<file path="src/rtl/mavg_peak_types.sv">
// Shared types for the moving-sum peak detector: FSM states, event record
// and the widened compare helper.
package mavg_peak_types;

  typedef enum logic [1:0] {
    ST_INIT = 2'd0,
    ST_RISE = 2'd1,
    ST_FALL = 2'd2
  } state_t;

  localparam int CMP_W    = 10;
  localparam int TS_W_DEF = 16;

  typedef struct packed {
    logic signed [7:0]     val;
    logic [TS_W_DEF-1:0]   ts;
  } peak_evt_t;

  // Widen a sample so threshold arithmetic cannot wrap at +/-128.
  function automatic logic signed [CMP_W-1:0] sext(input logic signed [7:0] x);
    return {{(CMP_W-8){x[7]}}, x};
  endfunction

endpackage

</file>
<file path="src/rtl/mavg_peak_hold.sv">
// One-entry valid/ready hold buffer; a new event is dropped (and flagged)
// only when the held one is not leaving in the same cycle.
module mavg_peak_hold #(
  parameter int W = 24
) (
  input  logic         system1000,
  input  logic         system1000_rstn,
  input  logic         evt_vld_i,
  input  logic [W-1:0] evt_data_i,
  input  logic         rdy_i,
  output logic         vld_o,
  output logic [W-1:0] data_o,
  output logic         overflow_o
);

  logic         vld_q, vld_d;
  logic [W-1:0] data_q, data_d;
  logic         ovf_q, ovf_d;
  logic         consume;

  assign consume = vld_q && rdy_i;

  always_comb begin
    vld_d  = vld_q;
    data_d = data_q;
    ovf_d  = ovf_q;
    if (evt_vld_i) begin
      if (!vld_q || consume) begin
        vld_d  = 1'b1;
        data_d = evt_data_i;
      end else begin
        ovf_d = 1'b1;
      end
    end else if (consume) begin
      vld_d = 1'b0;
    end
  end

  always_ff @(posedge system1000 or negedge system1000_rstn) begin
    if (!system1000_rstn) begin
      vld_q  <= 1'b0;
      data_q <= '0;
      ovf_q  <= 1'b0;
    end else begin
      vld_q  <= vld_d;
      data_q <= data_d;
      ovf_q  <= ovf_d;
    end
  end

  assign vld_o      = vld_q;
  assign data_o     = data_q;
  assign overflow_o = ovf_q;

endmodule

</file>
<file path="src/rtl/mavg_peak_detect.sv">
// Hysteresis peak detector on the filtered sample stream; confirmed peaks
// leave as (value, timestamp) events through a one-entry hold buffer.
module mavg_peak_detect
  import mavg_peak_types::*;
#(
  parameter int HYST = 8,
  parameter int TS_W = 16
) (
  input  logic                system1000,
  input  logic                system1000_rstn,
  input  logic signed [7:0]   sample_i,
  input  logic                sample_vld_i,
  output logic                peak_vld_o,
  input  logic                peak_rdy_i,
  output logic signed [7:0]   peak_val_o,
  output logic [TS_W-1:0]     peak_ts_o,
  output logic                overflow_o,
  output logic [1:0]          state_o
);

  localparam int EVT_W = 8 + TS_W;
  localparam logic signed [CMP_W-1:0] HYST_C = CMP_W'(HYST);

  state_t                   state_q;
  logic [TS_W-1:0]          ts_q;
  logic [TS_W-1:0]          max_ts_q;
  logic signed [7:0]        max_q;
  logic signed [7:0]        min_q;

  logic signed [CMP_W-1:0]  samp_x, max_x, min_x;
  logic                     new_max, fall_hit, new_min, rise_hit;
  logic                     evt_fire;
  logic [EVT_W-1:0]         evt_data;
  logic [EVT_W-1:0]         hold_data;

  assign samp_x   = sext(sample_i);
  assign max_x    = sext(max_q);
  assign min_x    = sext(min_q);
  assign new_max  = samp_x > max_x;
  assign fall_hit = samp_x <= (max_x - HYST_C);
  assign new_min  = samp_x < min_x;
  assign rise_hit = samp_x >= (min_x + HYST_C);

  // A non-strict rise keeps the earlier max_ts, so ties never refresh it.
  assign evt_fire = sample_vld_i && (state_q == ST_RISE) && !new_max && fall_hit;
  assign evt_data = {max_q, max_ts_q};

  always_ff @(posedge system1000 or negedge system1000_rstn) begin
    if (!system1000_rstn) begin
      state_q  <= ST_INIT;
      ts_q     <= '0;
      max_ts_q <= '0;
      max_q    <= '0;
      min_q    <= '0;
    end else if (sample_vld_i) begin
      ts_q <= ts_q + 1'b1;
      case (state_q)
        ST_INIT: begin
          max_q    <= sample_i;
          min_q    <= sample_i;
          max_ts_q <= ts_q;
          state_q  <= ST_RISE;
        end
        ST_RISE: begin
          if (new_max) begin
            max_q    <= sample_i;
            max_ts_q <= ts_q;
          end else if (fall_hit) begin
            min_q   <= sample_i;
            state_q <= ST_FALL;
          end
        end
        ST_FALL: begin
          if (new_min) begin
            min_q <= sample_i;
          end else if (rise_hit) begin
            max_q    <= sample_i;
            max_ts_q <= ts_q;
            state_q  <= ST_RISE;
          end
        end
        default: state_q <= ST_INIT;
      endcase
    end
  end

  mavg_peak_hold #(.W(EVT_W)) u_hold (
    .system1000      (system1000),
    .system1000_rstn (system1000_rstn),
    .evt_vld_i       (evt_fire),
    .evt_data_i      (evt_data),
    .rdy_i           (peak_rdy_i),
    .vld_o           (peak_vld_o),
    .data_o          (hold_data),
    .overflow_o      (overflow_o)
  );

  assign peak_val_o = hold_data[EVT_W-1 -: 8];
  assign peak_ts_o  = hold_data[TS_W-1:0];
  assign state_o    = state_q;

endmodule

</file>
<file path="config.mk">
export PLATFORM = asap7
export DESIGN_NAME = mavg_peak_detect
export DESIGN_NICKNAME = d
export VERILOG_FILES = /design/src/rtl/mavg_peak_types.sv /design/src/rtl/mavg_peak_hold.sv /design/src/rtl/mavg_peak_detect.sv
export SDC_FILE = /design/constraint.sdc
export NUM_CORES = 1
export LEC_CHECK = 0
export ABC_CLOCK_PERIOD_IN_PS = 285
export BUFFER_PORTS_ARGS = -buffer_cell BUFx2_ASAP7_75t_R
export CELL_PAD_IN_SITES_DETAIL_PLACEMENT = 0
export CELL_PAD_IN_SITES_GLOBAL_PLACEMENT = 1
export CORE_ASPECT_RATIO = 1.25
export CORE_MARGIN = 1
export CORE_UTILIZATION = 38
export CORNER = BC
export CTS_CLUSTER_SIZE = 8
export DETAILED_ROUTE_END_ITERATION = 16
export MAX_ROUTING_LAYER = M5
export PLACE_DENSITY = 0.66
export SKIP_LAST_GASP = 1
export SLEW_MARGIN = 30
export SYNTH_ARGS = -nofsm -noshare
export SYNTH_HDL_FRONTEND = slang
export SYNTH_SLANG_ARGS = --single-unit
</file>
<file path="constraint.sdc">
# times in ps, capacitances in fF
create_clock -name system1000 -period 285 [get_ports system1000]
set_clock_uncertainty 5 [all_clocks]
set_input_delay 28.5 -clock system1000 [delete_from_list [all_inputs] [get_ports system1000]]
set_output_delay 28.5 -clock system1000 [all_outputs]
set_load 3 [all_outputs]
</file>
# After elaboration in Yosys (flattened, before gate mapping)
# Cells that the tools add are included.
[word_totals]
ff_bits = 76
inputBits = 12
output_inout_bits = 28
word_cells = 61
[classes]
add_sub_neg = 3
n_lt_le_gt_ge = 4
eq_ne = 9
n_mux = 20
bitwise = 1
n_reduce_logical = 16
[op_table]
columns = ["operator", "n"]
rows = [
  ["16-bit 2-to-1 mux", 3],
  ["8-bit 2-to-1 mux", 6],
  ["16-bit one-hot mux with 3 select lines", 1],
  ["8-bit one-hot mux with 3 select lines", 2],
  ["16-bit by 1-bit adder with 16-bit output (second input constant)", 1],
  ["5-bit AND reduction", 3],
  ["2-bit inequality test (second input constant)", 6],
  ["8-bit by 5-bit adder with 9-bit output (second input constant)", 1],
  ["8-bit by 9-bit greater-or-equal comparator with 1-bit output", 1],
  ["8-bit by 9-bit <= comparator with 1-bit output", 1],
  ["8-bit by 5-bit subtractor with 9-bit output (second input constant)", 1],
  ["8-bit greater-than comparator", 1],
  ["8-bit < comparator", 1],
  ["2-bit 2-to-1 mux", 4],
  ["2-bit one-hot mux with 3 select lines", 1],
  ["2-bit AND reduction", 3],
  ["1-bit logical AND", 4],
  ["1-bit 2-to-1 mux", 3],
  ["3-bit nonzero test", 1],
  ["2-bit by 1-bit equality test with 1-bit output (second input constant)", 1],
  ["2-bit equality test (second input constant)", 1],
  ["1-bit logical NOT", 2],
  ["2-bit logical NOT", 1],
  ["2-bit by 1-bit inequality test with 1-bit output (second input constant)", 1],
  ["other kinds (3)", 3],
]

# Logic depth before layout (Yosys ltp)
# Gate-level depths: netlist of the first run.
[logic_depth]
ltp_word = 6
ltp_mapped = 10
depth_no_buf = 7

# By module
# A second synthesis of the first run with hierarchy kept.
[unflattened]
cells_unflattened = 419
hier_area_um2 = 62.096
[by_module_without_submodules]
columns = ["mod", "instances", "cells_each", "area_each_um2"]
rows = [
  ["mavg_peak_detect", 1, 304, 44.177],
  ["mavg_peak_hold", 1, 115, 17.919],
]

# Worst setup path after synthesis of the first run
# Ideal clock, no wire load.
[synth_path]
kind = "register to register"
from = "reg ts_q[0]"
to = "reg ts_q[15]"
setup_ps = 14.7
arrival_ps = 253.1
path_slack_ps = 12.2
stages_incl_launch_ff = 7
period_less_slack_ps = 272.8
path_cell_list = "DFFASRHQNx1 > OR5x1 > OR3x2 > OR5x1 > OR4x2 > OR3x2 > XOR2x2"
[synth_between]
elab_chain_cells = 1
[synth_lines]
columns = ["item", "line", "rtl"]
rows = [
  ["from (decl)", "mavg_peak_detect.sv:25", "logic [TS_W-1:0] ts_q;"],
  ["from (signal assigned)", "mavg_peak_detect.sv:56", "ts_q <= ts_q + 1'b1;"],
  ["16-bit by 1-bit adder with 16-bit output", "mavg_peak_detect.sv:56", ""],
]
# No other way between the ends.
# A chain may end at the register's enable or synchronous reset.

# Final worst setup path of the first run
[layout_path]
from = "reg max_q[4]"
to = "reg u_hold.data_q[3] (netlist: u_hold.data_o[3])"
[layout_between]
elab_chain_cells = 5
word_cells_on_any_way = 7
cone_classes = "add/sub: 1; order compare: 2; reduce/logical: 4"
[layout_lines]
columns = ["item", "line", "rtl"]
rows = [
  ["from (decl)", "mavg_peak_detect.sv:27", "logic signed [7:0] max_q;"],
  ["from (signal assigned)", "mavg_peak_detect.sv:59", "max_q <= sample_i;"],
  ["from (signal assigned)", "mavg_peak_detect.sv:66", "max_q <= sample_i;"],
  ["from (signal assigned)", "mavg_peak_detect.sv:77", "max_q <= sample_i;"],
  ["parallel branches: the longest is 3 deep, another holds 8-bit by 5-bit subtractor with 9-bit output", "n/a", ""],
  ["1-bit logical AND (*)", "mavg_peak_detect.sv:45", "assign evt_fire = sample_vld_i && (state_q == ST_RISE) && !new_max && fall_hit;"],
  ["2-bit AND reduction (no source line) (*)", "n/a", ""],
  ["to (signal assigned)", "mavg_peak_hold.sv:46", "data_q <= data_d;"],
  ["to (decl)", "mavg_peak_hold.sv:17", "logic [W-1:0] data_q, data_d;"],
]
# Every way passes the cells marked *.

==> results.txt, run 1 <==
Status: completed
Slew of the pin with the lowest slew margin: 132 ps
Pin count of the biggest net entering global routing: 40
Post_cts resized: 0
Clock-pin transition on the worst setup and hold timing paths: 21 ps
Post-Synthesis Cells: 417
Number of global-route vias before repair: 3841
Total chip power: 2290 uW
Critical path, cell by cell: XOR2x2, AND3x1, OR2x2, AND5x1, AO211x2, NAND3x1, BUFx6f, AOI21x1
CTS tree: done
CP Launch Type: flip-flop
First-pass DRT Iterations: 4
Kind of critical path: reg -> reg
CTS sink count: 76
Slowest Stage Delay on Critical Path: 63 ps
Distinct cell type count after synthesis: 39
Core Footprint: 165 um^2
# diodes: 0
Buffers added on ports: 39
Starting Density: 38.9%
Critical path peak fanout: 24
Fmax: 3.62 GHz
# rows: 53
Reg-to-reg slack, setup: 8 ps
I/O pins: 40
#FFs+latches synth: 76
Req. time, crit path: 314 ps
Total grt overflow: 0
CP startpoint: max_q[4]
Reg-to-reg endpoint: u_hold.data_o[3]
Total power per unit cell area: 30500 nW/um^2
RSZ-0062 raised after global routing: no
Final worst-path setup slack: 8.43 ps
Skew-Pair Late Insertion Delay: 49 ps
CP endpoint kind: flip-flop
Worst slew margin: 58.6%
Layout cell share with drive strength beyond 1: 31.5%
Max-cap violations: 0
Main synth FF type: DFFASRHQNx1
Crit Reg-Reg Startpoint: max_q[4]
H-tree levels: 3
Seq/Total Area, Yosys: 44.8%
GRT Util Overall: 8.30%
CTS Buf Count: 9
Die X: 13.6 um
Period minus WS final: 277 ps
Cell area after synthesis: 64.3 um^2
Worst hold stages: 3
Hold path startpoint: sample_i[0]
Worst min path class: in -> reg
Critical-path top delay cell: DFFASRHQNx1
Worst Reg-to-Reg Cells: 8
Endpoints failing setup: 0
DR vias/cell: 6.57
Final Hold Viols: 0
CTS max path bufs: 2
Clock Tree Root: BUFx4
Placed Instances: 618
Peak supply drop: 6.13 mV
Initial DRC count: 181
Fin crit share: 97.0%
Commonest cells after routing, fill and taps aside: DFFASRHQNx1 (76), TIEHIx1 (76), INVx1 (49)
Lkg Pwr: 0.0363 uW
DIE AREA: 226 um^2
Sum of negative setup slack: 0 ps
Max-slew violation count: 0
Global-route wire length before repair: 1880 um
Drt wl/cell: 1.81 um
Die Y: 16.5 um
Via count: 4179
Post-Layout Cell Count: 636
Post-DP HPWL: 855 um
Hold worst-path end: min_q[0]
Area growth syn-to-layout: 16.9%
WL final: 1150 um
Syn Area/Cell: 0.154 um^2
Routability cong.: 0.603
Routed Antenna Nets: 0
Yosys warns: 1
Number of remaining DRC errors: 0
Fin nets: 537
Asr flop ratio synth: 100%
Critical Path AT: 305 ps
Fin util: 45.5%
DP Worst Slack: 15.7 ps
[Yosys cell counts (12+ instances only)]
cell type | n | share of area, %
NAND2x1 | 12 | 1.6
AND4x1 | 29 | 4.6
AOI22x1 | 17 | 3.9
OA21x2 | 12 | 1.9
OR2x2 | 13 | 1.8
XOR2x2 | 16 | 4.0
BUFx2 | 30 | 3.4
AO211x2 | 14 | 5.1
AND2x2 | 19 | 2.6
DFFASRHQNx1 | 76 | 45
INVx1 | 49 | 3.3
AND3x1 | 21 | 2.9
AOI21x1 | 28 | 5.1
[stage by stage]
stage | hold slack [ps] | cell area, um^2
6_report | 3.41 | 75.2
5_1_grt | 2.10 | 75.2
4_1_cts | 2.24 | 75.2
3_5_place_dp | 32.4 | 72.6
3_3_place_gp | 32.9 | 72.6
2_1_floorplan | 6.60 | 67.6
[how the worst max path moves through the flow]
stage,end,slack (ps)
2_1_floorplan,ts_q[15],12
3_3_place_gp,ts_q[15],19
3_5_place_dp,u_hold.data_o[6],16
4_1_cts,u_hold.data_o[3],11
5_1_grt,u_hold.data_o[2],5
6_report,u_hold.data_o[3],8
[per-layer routing]
layer | routed length [um] | track usage [%] | share of wire (%)
M4 | 85 | 1.91 | 7.4
M5 | 25 | 1.77 | 2.2
M7 | 0 | - | 0
M2 | 476 | 15.5 | 41
M3 | 564 | 12.1 | 49
M6 | 0 | - | 0
[cell type report]
cell class              count  area, um^2
fillers                   857        90.2
multi-input cells         255        30.6
flip-flops and latches     76        28.8
repair buffers             57        4.74
tie cells                  76        3.32
well taps                 106        3.09
inverters                  50        2.23
clock inverters             6        1.24
clock buffers              10        1.15
[worst max-delay path, delay by kind of cell (launching register included)]
family | cells | cell delay (ps)
flops | 1 | 63
simple gates | 4 | 80
compound gates | 2 | 44
buf+inv | 1 | 25
xor+xnor | 1 | 35
[power by group]
part,internal [uW],switching (uW)
sequential,667,190
combinational,536,620
clock,117,164
total,1320,974
[cells by family (layout without fill, tap and decap cells)]
group | Yosys count | after routing | share of synthesized area (%)
flip-flops | 76 | 76 | 44.8
adder cells (fa/ha/maj) | 2 | 2 | 0.408
other | 1 | 76 | 0.0680
buffers and inverters | 85 | 123 | 7.55
AND/OR/NAND/NOR | 116 | 116 | 17.3
XOR/XNOR | 18 | 18 | 4.49
AO/OA/AOI/OAI | 119 | 119 | 25.4
[sequential cells by signal, summed over array words and instances (netlist names)]
| signal | cells |
|---|---|
| u_hold.vld_o | 1 |
| min_q | 8 |
| u_hold.data_o | 24 |
| state_o | 2 |
| u_hold.overflow_o | 1 |
| max_q | 8 |
| ts_q | 16 |
| max_ts_q | 16 |
[timing repair]
item,CTS,global route
hold buffers,2,0
setup buffers,0,0
endpoints found under the hold margin,9,0
Power figures use the tool's default switching activity.
==> run 2: changes to the inputs <==
--- a/config.mk
+++ b/config.mk
@@ -6,7 +6,6 @@
 export NUM_CORES = 1
 export LEC_CHECK = 0
 export ABC_CLOCK_PERIOD_IN_PS = 285
-export BUFFER_PORTS_ARGS = -buffer_cell BUFx2_ASAP7_75t_R
 export CELL_PAD_IN_SITES_DETAIL_PLACEMENT = 0
 export CELL_PAD_IN_SITES_GLOBAL_PLACEMENT = 1
 export CORE_ASPECT_RATIO = 1.25
@@ -15,8 +14,9 @@
 export CORNER = BC
 export CTS_CLUSTER_SIZE = 8
 export DETAILED_ROUTE_END_ITERATION = 16
+export DONT_BUFFER_PORTS = 1
 export MAX_ROUTING_LAYER = M5
-export PLACE_DENSITY = 0.66
+export PLACE_DENSITY = 0.63
 export SKIP_LAST_GASP = 1
 export SLEW_MARGIN = 30
 export SYNTH_ARGS = -nofsm -noshare
==> run 2 against run 1 <==
Die area did not move. Non-clock buffer count shrank 16. Sequential share of layout area is 0.76 points higher. Critical path type unchanged. Worst setup slack improved by 1.8 ps. Flip-flop and latch count unchanged. Fmax rose by 0.65%. Count of clock-buffer cells in the layout stayed put. Final cell count shrank 2.5%. Critical path depth up 1. Via count down 1.4%. Largest power group unchanged.
==> results.txt, run 2 (synthesized netlist as in run 1, its figures left out) <==
Commonest cells after routing, fill and taps aside: DFFASRHQNx1 (76), TIEHIx1 (76), INVx1 (49)
Worst slew margin: 68.1% (+9.5 points)
GRT Util Overall: 9.02% (+0.72 points)
WL final: 1230 um (+7.2%)
Area growth syn-to-layout: 14.6%
Req. time, crit path: 317 ps (+3 ps)
Fmax: 3.64 GHz (+0.65%)
Layout cell share with drive strength beyond 1: 29.4% (-2.1 points)
Final Hold Viols: 0 (unchanged)
Routed Antenna Nets: 0 (unchanged)
Max-slew violation count: 0 (unchanged)
Sum of negative setup slack: 0 ps (unchanged)
I/O pins: 40 (unchanged)
CTS max path bufs: 2 (unchanged)
Filler cells: 855 (-0.23%)
Hold worst-path end: min_q[5]
# rows: 53 (unchanged)
Critical-path top delay cell: DFFASRHQNx1
Lkg Pwr: 0.0354 uW (-2.4%)
CTS Buf Count: 9 (unchanged)
Placed Instances: 583 (-5.7%)
Skew-Pair Late Insertion Delay: 49 ps (about the same)
Total power per unit cell area: 30800 nW/um^2 (+1.1%)
Hold_ws: 2.83 ps (-0.574 ps)
CTS sink count: 76 (unchanged)
CTS Hold Bufs: 21 (+19)
Kind of critical path: reg -> reg
H-tree levels: 3 (unchanged)
Initial DRC count: 77 (-57%)
CP startpoint: max_q[5]
Drt wl/cell: 1.99 um (+10%)
Worst Reg-to-Reg Cells: 9 (+1)
Starting Density: 38.9% (unchanged)
Total grt overflow: 0 (unchanged)
Slowest Stage Delay on Critical Path: 65 ps (+2 ps)
Status: completed
DIE AREA: 226 um^2 (unchanged)
Reg-to-reg endpoint: min_q[2]
Max-cap violations: 0 (unchanged)
Period minus WS final: 275 ps (-1.79 ps)
Placed Area: 70.1 um^2 (-3.5%)
Post-DP HPWL: 862 um (+0.90%)
Worst hold stages: 4 (+1)
Post-CTS Setup Bufs: 0 (unchanged)
Fin crit share: 96.4% (-0.63 points)
Post-Layout Cell Count: 620 (-2.5%)
Slew of the pin with the lowest slew margin: 102 ps (-30.2 ps)
Hold path startpoint: sample_i[5]
Number of global-route vias before repair: 3954 (+2.9%)
Max reg flops: 24 (unchanged)
Number of remaining DRC errors: 0 (unchanged)
RSZ-0062 raised after global routing: no
First-pass DRT Iterations: 5 (+1)
CP Launch Type: flip-flop
Endpoints failing setup: 0 (unchanged)
Die X: 13.6 um (unchanged)
Crit Reg-Reg Startpoint: max_q[5]
Critical Path AT: 307 ps (about the same)
DR vias/cell: 6.65 (+1.2%)
CP delay by family, top: compound AO/OA/AOI/OAI gates
Clock Tree Root: BUFx4
Core Footprint: 165 um^2 (unchanged)
Critical path peak fanout: 9 (-63%)
Pin count of the biggest net entering global routing: 48 (+20%)
Via count: 4122 (-1.4%)
Global-route wire length before repair: 1990 um (+5.5%)
Bufs and invs on worst path: 2 (+1)
Buffers added on ports: 0 (-100%)
Critical path, cell by cell: XOR2x2, AND3x1, OR3x1, AO32x1, AOI211x1, BUFx3, AO211x2, BUFx2, OA21x2
Fin nets: 521 (-3.0%)
CTS tree: done
Final Cell Area: 73.7 um^2 (-1.9%)
Die Y: 16.5 um (unchanged)
Worst min path class: in -> reg
CP endpoint kind: flip-flop
Peak supply drop: 6.13 mV (about the same)
# diodes: 0 (unchanged)
Reg-to-reg slack, setup: 10 ps (+2 ps)
Routability cong.: 0.583 (-3.3%)
Clock-pin transition on the worst setup and hold timing paths: 21 ps (about the same)
## run 2: cell count changes in the layout (fill, tap and decap cells not counted), sizes merged
cell and delta:
CKINVDC -2, BUF -16, INV +2
## run 2: worst max-delay path by stage
stage	cells past startpoint	end	slack, ps
global placement	6	ts_q[15]	19
finish	9	min_q[2]	10
CTS	9	min_q[1]	10
floorplan	6	ts_q[15]	12
global route	9	min_q[1]	0.9
detailed placement	6	ts_q[15]	18
## run 2: worst register-to-register path, stage by stage (launching register included)
cell and delay (ps):
DFFASRHQNx1 65, XOR2x2 31, AND3x1 15, OR3x1 24, AO32x1 25, AOI211x1 19
BUFx3 26, AO211x2 25, BUFx2 13, OA21x2 15
## run 2: per-stage QoR
step | setup slack (ps) | utilization [%] | total power, uW
after floorplan | 12.2 | - | 1840
after detailed placement | 17.6 | 42.4 | 1980
final | 10.2 | 44.6 | 2270
after CTS | 10.3 | 44.6 | 2290
after global routing | 0.855 | 44.6 | 2360
after global placement | 19.3 | 42.4 | 1970
## run 2: power breakdown
part,switching (uW),total [uW],internal (uW)
Clock,165,282,117
Combinational,628,1150,520
Sequential,176,843,667
## run 2: metal layers
layer / wire length [um] / vias to the layer above / global-route usage, %
M1: - / 1580 / -
M6: 0 / 0 / -
M3: 595 / 154 / 13.1
M5: 38 / 0 / 2.58
M2: 514 / 2352 / 16.6
M7: 0 / - / -
M4: 85 / 36 / 1.83
## run 2: cell type report
class	instances	area, um^2	area share, %
flip-flops and latches	76	28.8	39.1
well taps	106	3.09	4.19
clock inverters	6	0.846	1.15
multi-input cells	255	30.6	41.5
repair buffers	41	3.67	4.98
tie cells	76	3.32	4.51
inverters	50	2.23	3.03
clock buffers	10	1.15	1.56
